### config.mk
export PLATFORM = ihp-sg13g2
export DESIGN_NAME = gecko_fetch_flat
export DESIGN_NICKNAME = d
export VERILOG_FILES = /design/src/rtl/gecko_pkg.sv /design/src/rtl/std_mem_intf.sv /design/src/rtl/std_stream_intf.sv /design/src/rtl/std_flow.sv /design/src/rtl/std_register.sv /design/src/rtl/gecko_fetch.sv /design/src/flat_wrapper.sv
export SDC_FILE = /design/constraint.sdc
export NUM_CORES = 1
export LEC_CHECK = 0
export BUFFER_PORTS_ARGS = -buffer_cell sg13g2_buf_2
export CAP_MARGIN = 40
export CELL_PAD_IN_SITES_DETAIL_PLACEMENT = 0
export CELL_PAD_IN_SITES_GLOBAL_PLACEMENT = 2
export CORE_MARGIN = 24
export CORE_UTILIZATION = 36
export DETAILED_ROUTE_END_ITERATION = 10
export PLACE_DENSITY = 0.91
export SKIP_CTS_REPAIR_TIMING = 1
export SLEW_MARGIN = 20
export SYNTH_ARGS = -nofsm -noshare
export SYNTH_HDL_FRONTEND = slang
export SYNTH_SLANG_ARGS = --single-unit
### constraint.sdc
create_clock -name clk -period 3.44 [get_ports clk]
set_input_delay 0.172 -clock clk [delete_from_list [all_inputs] [get_ports clk]]
set_output_delay 0.172 -clock clk [all_outputs]
set_load 0.02 [all_outputs]
### src/rtl/gecko_pkg.sv
// Shared gecko pipeline types: jump redirect command and the PC/epoch command
// passed from fetch to execute.
package gecko_pkg;

   localparam logic [31:0] PC_STEP = 32'd4;

   typedef struct packed {
      logic [31:0] jump_addr;
   } gecko_jump_command_t;

   typedef struct packed {
      logic [31:0] pc;
      logic        epoch;
   } gecko_pc_command_t;

   // Instruction addresses are always word aligned, whatever the producer sent.
   function automatic logic [31:0] word_align(input logic [31:0] addr);
      return addr & ~32'h3;
   endfunction

endpackage

### src/rtl/std_mem_intf.sv
// Simple valid/ready memory request channel (request side only).
interface std_mem_intf #(
   parameter int DATA_WIDTH = 32,
   parameter int ADDR_WIDTH = 10
);
   logic                  valid;
   logic                  ready;
   logic                  read_enable;
   logic                  write_enable;
   logic [ADDR_WIDTH-1:0] addr;
   logic [DATA_WIDTH-1:0] data;

   modport out (output valid, read_enable, write_enable, addr, data, input ready);
   modport in  (input valid, read_enable, write_enable, addr, data, output ready);
endinterface

### src/rtl/std_stream_intf.sv
// Generic valid/ready stream carrying one payload of type T per transfer.
interface std_stream_intf #(
   parameter type T = logic
);
   logic valid;
   logic ready;
   T     payload;

   modport out (output valid, payload, input ready);
   modport in  (input valid, payload, output ready);
endinterface

### src/rtl/std_flow.sv
// Joins N input streams to M output streams: outputs are offered only when all
// inputs are valid, and a transfer fires only when every output is ready.
module std_flow #(
   parameter int NUM_INPUTS  = 0,
   parameter int NUM_OUTPUTS = 1
) (
   input  logic                                            enable,
   input  logic [((NUM_INPUTS > 0) ? NUM_INPUTS : 1)-1:0] input_valid,
   input  logic [NUM_OUTPUTS-1:0]                          output_ready,
   output logic [NUM_OUTPUTS-1:0]                          output_valid,
   output logic                                            fire
);
   logic inputs_valid;
   logic outputs_ready;

   // A producer with no inputs ties input_valid high.
   assign inputs_valid  = &input_valid;
   assign outputs_ready = &output_ready;
   assign output_valid  = {NUM_OUTPUTS{enable && inputs_valid}};
   assign fire          = enable && inputs_valid && outputs_ready;
endmodule

### src/rtl/std_register.sv
// Plain state register with synchronous active-low reset.
module std_register #(
   parameter int               WIDTH       = 1,
   parameter logic [WIDTH-1:0] RESET_VALUE = '0
) (
   input  logic             clk,
   input  logic             rst,
   input  logic [WIDTH-1:0] next_value,
   output logic [WIDTH-1:0] value
);
   always_ff @(posedge clk) begin
      if (!rst) value <= RESET_VALUE;
      else      value <= next_value;
   end
endmodule

### src/rtl/gecko_fetch.sv
// Gecko fetch stage: issues sequential PCs to instruction memory and execute,
// and redirects on jumps. Define GECKO_FETCH_JUMP_BYPASS_EN for zero-bubble jumps.
module gecko_fetch
   import gecko_pkg::*;
#(
   parameter logic [31:0] START_ADDR = 32'h0000_0000,
   parameter int          ADDR_WIDTH = 10
) (
   input  logic                clk,
   input  logic                rst,
   input  logic                jump_command_valid,
   input  gecko_jump_command_t jump_command_in,
   std_mem_intf.out            inst_request_out,
   std_stream_intf.out         pc_command_out
);

`ifdef GECKO_FETCH_JUMP_BYPASS_EN
   localparam logic BYPASS = 1'b1;
`else
   localparam logic BYPASS = 1'b0;
`endif

   typedef enum logic {
      FETCH_RESET = 1'b0,
      FETCH_RUN   = 1'b1
   } fetch_state_t;

   logic              state_bits;
   fetch_state_t      state;
   fetch_state_t      state_next;
   logic [31:0]       pc;
   logic [31:0]       pc_next;
   logic              epoch;
   logic              epoch_next;
   logic              pending_valid;
   logic              pending_valid_next;
   logic [31:0]       pending_addr;
   logic [31:0]       pending_addr_next;

   logic [31:0]       jump_addr;
   logic              bypass_now;
   logic              flow_enable;
   logic [1:0]        flow_valid;
   logic              fire;
   gecko_pc_command_t issue;

   std_register #(.WIDTH(1), .RESET_VALUE(FETCH_RESET)) state_reg (
      .clk(clk), .rst(rst), .next_value(state_next), .value(state_bits)
   );
   std_register #(.WIDTH(32), .RESET_VALUE(START_ADDR)) pc_reg (
      .clk(clk), .rst(rst), .next_value(pc_next), .value(pc)
   );
   std_register #(.WIDTH(1), .RESET_VALUE(1'b0)) epoch_reg (
      .clk(clk), .rst(rst), .next_value(epoch_next), .value(epoch)
   );
   std_register #(.WIDTH(1), .RESET_VALUE(1'b0)) pending_valid_reg (
      .clk(clk), .rst(rst), .next_value(pending_valid_next), .value(pending_valid)
   );
   std_register #(.WIDTH(32), .RESET_VALUE(32'h0)) pending_addr_reg (
      .clk(clk), .rst(rst), .next_value(pending_addr_next), .value(pending_addr)
   );

   assign state       = fetch_state_t'(state_bits);
   assign jump_addr   = word_align(jump_command_in.jump_addr);
   assign bypass_now  = BYPASS && (state == FETCH_RUN) && jump_command_valid;
   // The cycle that applies a registered redirect issues nothing.
   assign flow_enable = (state == FETCH_RUN) && !pending_valid;

   std_flow #(.NUM_INPUTS(0), .NUM_OUTPUTS(2)) flow (
      .enable      (flow_enable),
      .input_valid (1'b1),
      .output_ready({pc_command_out.ready, inst_request_out.ready}),
      .output_valid(flow_valid),
      .fire        (fire)
   );

   // Issued PC/epoch: the registered values, or the jump target when bypassing.
   always_comb begin
      issue.pc    = pc;
      issue.epoch = epoch;
      if (bypass_now) begin
         issue.pc    = jump_addr;
         issue.epoch = ~epoch;
      end
   end

   assign inst_request_out.valid        = flow_valid[0];
   assign inst_request_out.read_enable  = 1'b1;
   assign inst_request_out.write_enable = 1'b0;
   assign inst_request_out.data         = '0;
   assign inst_request_out.addr         = issue.pc[ADDR_WIDTH+1:2];

   assign pc_command_out.valid   = flow_valid[1];
   assign pc_command_out.payload = issue;

   // A jump arriving with a fire lets the old PC go out; its pc+4 is dropped
   // because the pending redirect overwrites pc on the following edge.
   always_comb begin
      state_next         = state;
      pc_next            = pc;
      epoch_next         = epoch;
      pending_valid_next = pending_valid;
      pending_addr_next  = pending_addr;
      case (state)
         FETCH_RESET: state_next = FETCH_RUN;
         FETCH_RUN: begin
            if (pending_valid) begin
               pc_next            = pending_addr;
               epoch_next         = ~epoch;
               pending_valid_next = 1'b0;
            end else if (bypass_now) begin
               pc_next    = fire ? jump_addr + PC_STEP : jump_addr;
               epoch_next = ~epoch;
            end else if (fire && !jump_command_valid) begin
               pc_next = pc + PC_STEP;
            end
            if (jump_command_valid) begin
               pending_addr_next  = jump_addr;
               pending_valid_next = !BYPASS;
            end
         end
         default: state_next = FETCH_RESET;
      endcase
   end

endmodule

### src/flat_wrapper.sv
// flat-port wrapper written by rule: the top's interface ports become plain ports
module gecko_fetch_flat import gecko_pkg::*;
#(
   parameter logic [31:0] START_ADDR = 32'h0000_0000,
   parameter int          ADDR_WIDTH = 10
)
  (clk, rst, jump_command_valid, jump_command_in, inst_request_out_valid, inst_request_out_read_enable, inst_request_out_write_enable, inst_request_out_addr, inst_request_out_data, inst_request_out_ready, pc_command_out_valid, pc_command_out_payload, pc_command_out_ready);
  std_mem_intf #(.DATA_WIDTH(32), .ADDR_WIDTH(ADDR_WIDTH)) inst_request_out_i ();
  std_stream_intf #(.T(gecko_pc_command_t)) pc_command_out_i ();
  input  logic clk;
  input  logic rst;
  input  logic jump_command_valid;
  input  gecko_jump_command_t jump_command_in;
  output wire logic [$bits(inst_request_out_i.valid)-1:0] inst_request_out_valid;
  output wire logic [$bits(inst_request_out_i.read_enable)-1:0] inst_request_out_read_enable;
  output wire logic [$bits(inst_request_out_i.write_enable)-1:0] inst_request_out_write_enable;
  output wire logic [$bits(inst_request_out_i.addr)-1:0] inst_request_out_addr;
  output wire logic [$bits(inst_request_out_i.data)-1:0] inst_request_out_data;
  input wire logic [$bits(inst_request_out_i.ready)-1:0] inst_request_out_ready;
  output wire logic [$bits(pc_command_out_i.valid)-1:0] pc_command_out_valid;
  output wire logic [$bits(pc_command_out_i.payload)-1:0] pc_command_out_payload;
  input wire logic [$bits(pc_command_out_i.ready)-1:0] pc_command_out_ready;
  assign inst_request_out_valid = inst_request_out_i.valid;
  assign inst_request_out_read_enable = inst_request_out_i.read_enable;
  assign inst_request_out_write_enable = inst_request_out_i.write_enable;
  assign inst_request_out_addr = inst_request_out_i.addr;
  assign inst_request_out_data = inst_request_out_i.data;
  assign inst_request_out_i.ready = inst_request_out_ready;
  assign pc_command_out_valid = pc_command_out_i.valid;
  assign pc_command_out_payload = pc_command_out_i.payload;
  assign pc_command_out_i.ready = pc_command_out_ready;
  gecko_fetch #(.START_ADDR(START_ADDR), .ADDR_WIDTH(ADDR_WIDTH)) u_core (.clk(clk), .rst(rst), .jump_command_valid(jump_command_valid), .jump_command_in(jump_command_in), .inst_request_out(inst_request_out_i), .pc_command_out(pc_command_out_i));
endmodule
==> results.ini, run 1 <==
[outcome]
status=finished with violations
violations=max-fanout violations

[critical_path]
endpoint_kind=register
crit_arrival_ns=1.92
crit_type=register to register
rrSetupSlack_ns=1.74
crit_path_start_kind=register
reg2reg_from=u_core.pc_reg.value[7]
rr_worst_depth=7
critPathMaxFanout=8
reg2reg_to=u_core.pc_reg.value[18]
crit_required_ns=3.66

[floorplanning]
die_area_mm2=0.0343
taps=0
dieHeight_um=185
io_pins=116
floorplan.rows=35
core_region_area_mm2=0.0181
die_w_um=185
start_util=0.374

[power]
leakage_nw=635
intPower_mw=1.44
peakVddDrop_uv=1580
p_per_area_mw_per_mm2=208
seq_power_share=0.592
power_switching_mw=0.334
comb_power_share=0.090
p_clk_frac=0.318
switching_share=0.189
p_total_mw=1.77

[clock_network]
clkLatencyLatePin_ns=0.34
cts_sinks=63
cts_root_buf=buf_4
clockBufferDepth=2
cts_max_level=4
clk_pin_slew_ns=0.03
cts_tree=built
numCtsBuffers=17

[global_route]
grt_pass1_wl_um=25200
grtUsagemetal2=0.158
grt_busiest_layer=Metal2
grt_use_total=0.0671
grt_max_degree=17
gr-total-overflow=0
grt_pass1_vias=3579
antenna_found_initial=0
metal3_usage=0.115
metal4_usage=0

[placement]
dp_hpwl_um=13800
gp_congestion=0.547
io_buffer_count=77

[timing]
setup_viol=0
fmax_mhz=587
skew_ns=0.0123
setup_tns_ns=0
maxSlewViolCount=0
period_share=0.495
fin_crit_ns=1.70
worstMarginPinSlew_ns=0.404
slew_headroom=0.839
finalHoldViolCount=0
drv_fanout=1
rsz0062_at_grt=false

[logic_synthesis]
yosysWarnings=1
yosysSeqAreaShare=0.456
synth_area_leaders=dfrbpq_1 46%, buf_1 7.9%, a21oi_1 7.5%
ys_seq_elements=63
synth_flop_cell=dfrbpq_1
synth_top_area_share=0.456
syn-cell-area_mm2=0.00677
synth_largest_area_cell=dfrbpq_1
synth_area_per_cell_um2=14.6
synthCells=465
synth.most_common_cell=buf_1
synthTopCellsByCount=74 x buf_1, 63 x dfrbpq_1, 56 x a21oi_1
synthDistinctLibCells=30

[hold_path]
min_path_cells=3
hp-class=primary input to register
min_from=jump_command_in[14]
worstHoldEndpoint=u_core.pending_addr_reg.value[14]

[route]
drt-total-wl_um=17100
vias=3492
via_per_inst=5.50
firstDrtPassIters=4
drt.antenna.violating_nets=0
routedWlPerCell_um=26.9
drc_errors=0
drt_iter0_drc=135

[cells_and_area]
fill_cells=1109
syn_to_final_growth_pct=25.6
drive_gt1_frac=0.151
antenna_cells=0
nets=673

[job]
cap_violations=0

==> layout by cell type, fill, tap and decap left out <==
master,synthesis,layout
and2_1,6,6
or2_1,1,1
nand4_1,12,12
nand2_1,51,51
nor4_2,1,1
inv_1,15,16
nand3b_1,4,4
nor4_1,5,5
tiehi,1,64
or3_1,4,4
nand2b_1,7,7
a21o_1,13,13
buf_2,4,77
a21oi_2,1,1
and3_1,1,1
buf_4,0,1
nor3_1,9,9
dlygate4sd3_1,0,13
dfrbpq_1,63,63
a21oi_1,56,56
mux2_1,13,13
nand3_1,40,40
xor2_1,2,2
a221oi_1,6,6
and4_1,5,5
o21ai_1,20,20
tielo,1,35
nor2_1,28,28
buf_1,74,44
or4_1,2,2
buf_8,1,16
a22oi_1,19,19
==> kinds of logic after synthesis <==
logic type | after synthesis | share of synthesized area
other cells | 2 | 0.00214
buf+inv | 94 | 0.100
flops | 63 | 0.456
simple gates | 176 | 0.231
xor+xnor | 2 | 0.00429
compound gates | 115 | 0.172
mux | 13 | 0.0348
==> power by group through the flow <==
stage                     sequential [mW]  combinational (mW)  clock (mW)
final                                1.05               0.159       0.564
after global routing                 1.05               0.178       0.607
after CTS                            1.05               0.147       0.574
after detailed placement             1.06               0.147           0
after global placement               1.06               0.145           0
after floorplan                      1.06              0.0968           0
==> metal layers <==
layer | wire length, um | share of wire
Metal2 | 8670 | 0.51
Metal3 | 8250 | 0.48
Metal4 | 138 | 0.0081
Metal5 | 0 | 0
==> how the worst max path moves through the flow <==
stage	from	cells past startpoint	end	slack [ns]
after floorplan	u_core.pc_reg.value[2]	6	u_core.pc_reg.value[29]	2.03
after global placement	jump_command_valid	8	u_core.pc_reg.value[31]	1.70
after detailed placement	jump_command_valid	8	u_core.pc_reg.value[31]	1.69
after CTS	u_core.pc_reg.value[5]	7	u_core.pc_reg.value[18]	1.76
after global routing	u_core.state_reg.value	7	u_core.pc_reg.value[13]	1.58
final	u_core.pc_reg.value[7]	7	u_core.pc_reg.value[18]	1.74
==> metrics by stage <==
stage	setup slack (ns)	utilization	instances	cell area, um2	hold WS, ns
floorplan	2.03	-	562	7480	0.204
global placement	1.70	0.436	604	7900	0.289
detailed placement	1.69	0.436	604	7900	0.293
CTS	1.76	0.458	622	8300	-0.0124
global route	1.58	0.470	635	8510	0.0000350
finish	1.74	0.470	635	8510	0.0209
==> state kept, by name (all words and copies together) (netlist names) <==
register / count
u_core.pc_reg.value: 30
u_core.epoch_reg.value: 1
u_core.pending_valid_reg.value: 1
u_core.state_reg.value: 1
u_core.pending_addr_reg.value: 30
==> critical path: stages, from the launching register on <==
cell	delay (ns)
dfrbpq_1	0.23
nand3_1	0.24
nor4_2	0.26
buf_1	0.23
buf_1	0.20
nand4_1	0.16
mux2_1	0.16
a21o_1	0.10
==> final cells by class <==
type                       instances  area (um2)  area share
clock buffer                      17         392      0.0461
clock inverter                     1        5.44    0.000640
inverter                          15        81.6     0.00959
multi-input combinational        306        3000       0.352
sequential                        63        3090       0.363
tie                               99         719      0.0844
timing repair buffer             134        1230       0.145
Power figures use the tool's default switching activity.
==> run 2: changes to the inputs <==
CORE_UTILIZATION = 30   (was 36)
PLACE_DENSITY = 0.81   (was 0.91)
clock period = 1.5 ns   (was 3.44 ns; I/O delays follow)
==> run 2 against run 1 <==
The flow still finishes with violations (max-fanout violations). Non-clock buffer count is 45 higher. Final cell count is 7.1% higher. First-iteration DRC count is 26% higher. Clock skew is 0.0057 ns lower. Fmax is 27% higher. Global-route usage is 0.53 points lower. Critical path depth fell by 2. Design area rose by 10%. Core utilization decreased by 4.6 points.
==> results.ini, run 2 (same netlist as run 1, synthesis figures left out) <==
[floorplanning]
floorplan.rows=39  ; +11%
taps=0  ; unchanged
die_w_um=198  ; +7.1%
start_util=0.306  ; -0.0684
die_area_mm2=0.0393  ; +15%
io_pins=116  ; unchanged
dieHeight_um=198  ; +7.1%
core_region_area_mm2=0.0221  ; +22%

[global_route]
grt_use_total=0.0618  ; -0.00528
grt_pass1_vias=3731  ; +4.2%
grt_pass1_wl_um=26900  ; +6.6%
grt_max_degree=17  ; unchanged
antenna_found_initial=0  ; unchanged
gr-total-overflow=0  ; unchanged

[critical_path]
cp_slowest_cell=and4_1
critPathMaxFanout=6  ; -2
reg2reg_to=u_core.pc_reg.value[29]
rr_worst_depth=5  ; -2
rrSetupSlack_ns=0.16  ; -1.58 ns
critPathTopFamily=simple AND/OR/NAND/NOR gates
crit_arrival_ns=1.48  ; -0.44 ns
crit_required_ns=1.64  ; -2.02 ns
crit_type=register to register
endpoint_kind=register
slowest_delay_ns=0.25  ; about the same
crit_chain=and4_1 > and3_1 > and4_1 > a221oi_1 > a221oi_1
reg2reg_from=u_core.pc_reg.value[21]
path_buf_inv=0  ; -2
crit_path_start_kind=register

[power]
intPower_mw=4.12  ; +190%
power_switching_mw=0.899  ; +170%
seq_power_share=0.479  ; -0.113
p_clk_frac=0.440  ; +0.122
p_per_area_mw_per_mm2=535  ; +160%
comb_power_share=0.082  ; -0.008
peakVddDrop_uv=15000  ; +850%
switching_share=0.179  ; -0.00965
leakage_nw=846  ; +33%

[outcome]
violations=max-fanout violations
status=finished with violations

[timing]
maxSlewViolCount=0  ; unchanged
rsz0062_at_grt=false
drv_fanout=1  ; unchanged
finalHoldViolCount=0  ; unchanged
period_share=0.894  ; +0.399
slew_headroom=0.878  ; +0.0385
fin_crit_ns=1.34  ; -0.362 ns
holdWs_ns=0.0147  ; -0.00616 ns
setup_tns_ns=0  ; unchanged
skew_ns=0.00658  ; -0.00573 ns
worstMarginPinSlew_ns=0.307  ; -0.0966 ns
fmax_mhz=746  ; +27%
setup_viol=0  ; unchanged

[route]
drt.antenna.violating_nets=0  ; unchanged
via_per_inst=5.38  ; -2.2%
firstDrtPassIters=4  ; unchanged
drt-total-wl_um=18000  ; +5.8%
drt_iter0_drc=170  ; +26%
vias=3657  ; +4.7%
routedWlPerCell_um=26.5  ; -1.2%
drc_errors=0  ; unchanged

[cells_and_area]
seq_area_mm2=0.00309  ; unchanged
nets=718  ; +6.7%
antenna_cells=0  ; unchanged
syn_to_final_growth_pct=38.6
final_common_cell=buf_2
multi_input_area_mm2=0.00300  ; unchanged
fill_cells=1397  ; +26%
final_cell_mix=81 x buf_2, 65 x buf_1, 64 x tiehi
largest_registers=u_core.pc_reg.value x30, u_core.pending_addr_reg.value x30
drive_gt1_frac=0.150  ; -0.00118

[clock_network]
cts_sinks=63  ; unchanged
numCtsBuffers=17  ; unchanged
clk_pin_slew_ns=0.03  ; about the same
cts_root_buf=buf_8
cts_max_level=4  ; unchanged
cts_tree=built
clockBufferDepth=2  ; unchanged
clkLatencyLatePin_ns=0.29  ; -0.05 ns

[job]
cap_violations=0  ; unchanged

[placement]
dp_hpwl_um=14600  ; +5.8%
gp_congestion=0.556  ; +1.7%
io_buffer_count=77  ; unchanged

[hold_path]
hp-class=primary input to register
worstHoldEndpoint=u_core.pending_addr_reg.value[9]
min_from=jump_command_valid
min_path_cells=3  ; unchanged

-- run 2: changes by cell type in the layout (fill, tap and decap cells not counted) --
| cell | change |
|---|---|
| buf_1 | +21 |
| buf_16 | +16 |
| buf_2 | +4 |
| buf_8 | -14 |
| dlygate4sd3_1 | +18 |
-- run 2: worst max path at each step --
stage                                  from  cells after the start                       to  slack (ns)
finish              u_core.pc_reg.value[21]                      5  u_core.pc_reg.value[29]        0.16
global route         u_core.pc_reg.value[6]                      7  u_core.pc_reg.value[22]        0.05
CTS                 u_core.pc_reg.value[18]                      7  u_core.pc_reg.value[22]        0.06
detailed placement  u_core.pc_reg.value[18]                      7  u_core.pc_reg.value[22]        0.09
global placement    u_core.pc_reg.value[18]                      7  u_core.pc_reg.value[22]        0.12
floorplan            u_core.pc_reg.value[2]                      6  u_core.pc_reg.value[29]        0.09
-- run 2: layout make-up --
type                            count  area share
Timing Repair Buffer              179       0.187
Multi-Input combinational cell    306       0.319
Inverter                           15     0.00870
Tie cell                           99      0.0765
Clock inverter                      1    0.000580
Clock buffer                       17      0.0798
Sequential cell                    63       0.329
-- run 2: metal layers --
| metal | track usage | vias to the layer above | wire length [um] |
|---|---|---|---|
| Metal5 | 0 | - | 0 |
| Metal4 | 0 | 0 | 286 |
| Metal3 | 0.103 | 44 | 8370 |
| Metal2 | 0.149 | 1635 | 9380 |
| Metal1 | - | 1978 | - |
-- run 2: worst register-to-register path, stage delays in order (launching register included) --
cell      delay [ns]
dfrbpq_1        0.24
and4_1          0.21
and3_1          0.22
and4_1          0.25
a221oi_1        0.10
a221oi_1        0.18
-- run 2: through the flow --
| step | power, mW | cell area [um2] | util | setup slack, ns | std cells |
|---|---|---|---|---|---|
| floorplan | 2.65 | 7480 | - | 0.0872 | 562 |
| global placement | 2.77 | 8090 | 0.365 | 0.123 | 629 |
| detailed placement | 2.78 | 8090 | 0.365 | 0.0915 | 629 |
| CTS | 5.00 | 8850 | 0.400 | 0.0625 | 647 |
| global route | 5.18 | 9390 | 0.424 | 0.0501 | 680 |
| finish | 5.02 | 9390 | 0.424 | 0.159 | 680 |
-- run 2: power by group through the flow --
stage	combinational (mW)	clock, mW	sequential [mW]
finish	0.410	2.21	2.40
global route	0.459	2.31	2.41
CTS	0.356	2.24	2.40
detailed placement	0.355	0	2.42
global placement	0.351	0	2.42
floorplan	0.222	0	2.43
==> run 3: changes to the inputs <==
ABC_AREA = 1   (was not set)
CORE_UTILIZATION = 29   (was 30)
==> run 3 against run 2 <==
The run ends with negative hold slack, max-fanout violations, negative setup slack unresolved. Power is 1.7% higher. Sequential cell count stayed put. Clock-buffer cell count is 14 higher.
==> results.ini, run 3 <==
[outcome]
status=finished with violations
violations=negative hold slack, max-fanout violations, negative setup slack

[floorplanning]
taps=0  ; unchanged
core_region_area_mm2=0.0212  ; -4.4%
dieHeight_um=196  ; -1.3%
floorplan.rows=38  ; -2.6%
die_area_mm2=0.0383  ; -2.6%
die_w_um=196  ; -1.3%
io_pins=116  ; unchanged
start_util=0.299  ; -0.00699

[route]
vias=3225  ; -12%
drt-total-wl_um=15000  ; -17%
firstDrtPassIters=4  ; unchanged
drt.antenna.violating_nets=0  ; unchanged
drc_errors=0  ; unchanged
routedWlPerCell_um=21.9  ; -17%
via_per_inst=4.71  ; -12%
drt_iter0_drc=103  ; -39%

[cells_and_area]
fin_area_mm2=0.00910  ; -3.1%
antenna_cells=0  ; unchanged
syn_to_final_growth_pct=43.8
fin_util=0.430  ; +0.00603
largest_registers=u_core.pc_reg.value x30, u_core.pending_addr_reg.value x30
layout.cells.non_filler=684  ; +0.59%
final_cell_mix=87 x buf_1, 82 x a21oi_1, 81 x buf_2
final_common_cell=buf_1
nets=708  ; -1.4%
fill_cells=1347  ; -3.6%
drive_gt1_frac=0.170  ; +0.0196

[critical_path]
crit_arrival_ns=2.29  ; +0.81 ns
crit_path_start_kind=register
slowest_delay_ns=0.18  ; -0.07 ns
crit_chain=nand3_1 > nor3_2 > nand4_1 > nor3_2 > nand4_1 > nor3_2 > nand4_1 > nor3_2 > nand4_1 > buf_2 > nor3_2 > buf_8 > nand3_1 > nand2_1 > nand3_1 > nand2_1 > a21oi_2
crit_top_cell=nor3_2
crit_required_ns=1.67  ; +0.03 ns
endpoint_kind=register
rrSetupSlack_ns=-0.63  ; -0.79 ns
reg2reg_to=u_core.pc_reg.value[31]
critPathMaxFanout=7  ; +1
reg2reg_from=u_core.pc_reg.value[4]
cp_slowest_cell=dfrbpq_2
rr_worst_depth=17  ; +12
crit_type=register to register

[logic_synthesis]
synth_largest_area_cell=dfrbpq_1
syn-cell-area_mm2=0.00633  ; -6.6%
synthCells=443  ; -4.7%
synthDistinctLibCells=24  ; -20%
ys_seq_elements=63  ; unchanged
synth_area_leaders=dfrbpq_1 49%, a21oi_1 12%, o21ai_1 8.6%
synthTopCellsByCount=83 x a21oi_1, 68 x buf_1, 63 x dfrbpq_1
synth_flop_cell=dfrbpq_1
yosysWarnings=1  ; unchanged
yosysSeqAreaShare=0.488  ; +0.0322
synth_top_area_share=0.488  ; +0.0322
synth_area_per_cell_um2=14.3  ; -2.0%
synth.most_common_cell=a21oi_1

[global_route]
grt_pass1_vias=3327  ; -11%
gr-total-overflow=0  ; unchanged
grt_max_degree=17  ; unchanged
antenna_found_initial=0  ; unchanged
grt_pass1_wl_um=22800  ; -15%
grt_use_total=0.0533  ; -0.00848

[job]
cap_violations=0  ; unchanged

[clock_network]
cts_sinks=63  ; unchanged
clkLatencyLatePin_ns=0.30  ; about the same
numCtsBuffers=17  ; unchanged
clk_pin_slew_ns=0.03  ; about the same
clockBufferDepth=2  ; unchanged
cts_max_level=4  ; unchanged
cts_tree=built
cts_root_buf=buf_8

[power]
intPower_mw=4.21  ; +2.1%
p_clk_frac=0.460  ; +0.020
p_per_area_mw_per_mm2=561  ; +4.9%
power_switching_mw=0.896  ; -0.33%
peakVddDrop_uv=46700  ; +210%
switching_share=0.176  ; -0.00354
comb_power_share=0.073  ; -0.009
leakage_nw=802  ; -5.2%
p_total_mw=5.10  ; +1.7%
seq_power_share=0.467  ; -0.012

[hold_path]
min_from=jump_command_in[29]
hp-class=primary input to register
worstHoldEndpoint=u_core.pending_addr_reg.value[29]
min_path_cells=3  ; unchanged

[placement]
gp_congestion=0.522  ; -6.2%
io_buffer_count=77  ; unchanged
dp.cells=620  ; -1.4%
placed_area_mm2=0.00774  ; -4.4%
post-place-ws_ns=-0.699  ; -0.790 ns
dp_hpwl_um=12100  ; -17%

[timing]
setup_viol=14  ; +14
finalHoldViolCount=1  ; +1
fin_crit_ns=2.13  ; +0.786 ns
setup_tns_ns=-5.88  ; -5.88 ns
maxSlewViolCount=0  ; unchanged
holdWs_ns=-0.00749  ; -0.0222 ns
slew_headroom=0.895  ; +0.0174
worstMarginPinSlew_ns=0.263  ; -0.0437 ns
rsz0062_at_grt=true
fin_ws_ns=-0.626  ; -0.786 ns
skew_ns=0.00753  ; +0.000953 ns
fmax_mhz=470  ; -37%
drv_fanout=1  ; unchanged
period_share=1.42  ; +0.524

## run 3: layout make-up
cell class | instances | area [um2] | share of cell area
sequential | 63 | 3090 | 0.340
multi-input combinational | 248 | 2340 | 0.257
timing repair buffer | 186 | 1790 | 0.197
clock buffer | 31 | 851 | 0.0935
tie | 99 | 719 | 0.0790
inverter | 56 | 305 | 0.0335
clock inverter | 1 | 5.44 | 0.000598
## run 3: critical path, delay by kind of cell, from the launching register on
family / cells / cell delay (ns)
flip-flops: 1 / 0.18
AO/OA/AOI/OAI: 1 / 0.05
buffers and inverters: 2 / 0.22
AND/OR/NAND/NOR: 14 / 1.54
## run 3: cell families (layout without fill, tap and decap cells)
logic type	count (synthesis)	after routing	synth area share
other	2	99	0.00229
xor gates and xnor gates	13	13	0.0298
buffers and inverters	130	274	0.143
DFF	63	63	0.488
AOI/OAI and AO/OA	153	153	0.227
and+or+nand+nor	82	82	0.110
## run 3: per-layer routing
layer	wire (um)	vias to the layer above	GRT usage	share of wire
Metal1	-	1831	-	-
Metal2	8510	1362	0.137	0.57
Metal3	6290	32	0.0813	0.42
Metal4	209	0	0.00115	0.014
Metal5	0	-	0	0
## run 3: power groups by stage
stage	Combinational, mW	Sequential (mW)	Clock [mW]
2_1_floorplan	0.215	2.41	0
3_3_place_gp	0.320	2.40	0
3_5_place_dp	0.323	2.40	0
4_1_cts	0.324	2.39	2.40
5_1_grt	0.421	2.39	2.47
6_report	0.373	2.38	2.35
## run 3: how the worst max path moves through the flow
stage,start,end,slack (ns),cells past startpoint
final,u_core.pc_reg.value[4],u_core.pc_reg.value[31],-0.63,17
after global routing,u_core.pc_reg.value[4],u_core.pc_reg.value[31],-0.85,17
after CTS,u_core.pc_reg.value[4],u_core.pc_reg.value[31],-0.70,17
after detailed placement,u_core.pc_reg.value[4],u_core.pc_reg.value[31],-0.70,17
after global placement,u_core.pc_reg.value[4],u_core.pc_reg.value[31],-0.60,17
after floorplan,u_core.pc_reg.value[3],u_core.pc_reg.value[31],-0.88,15
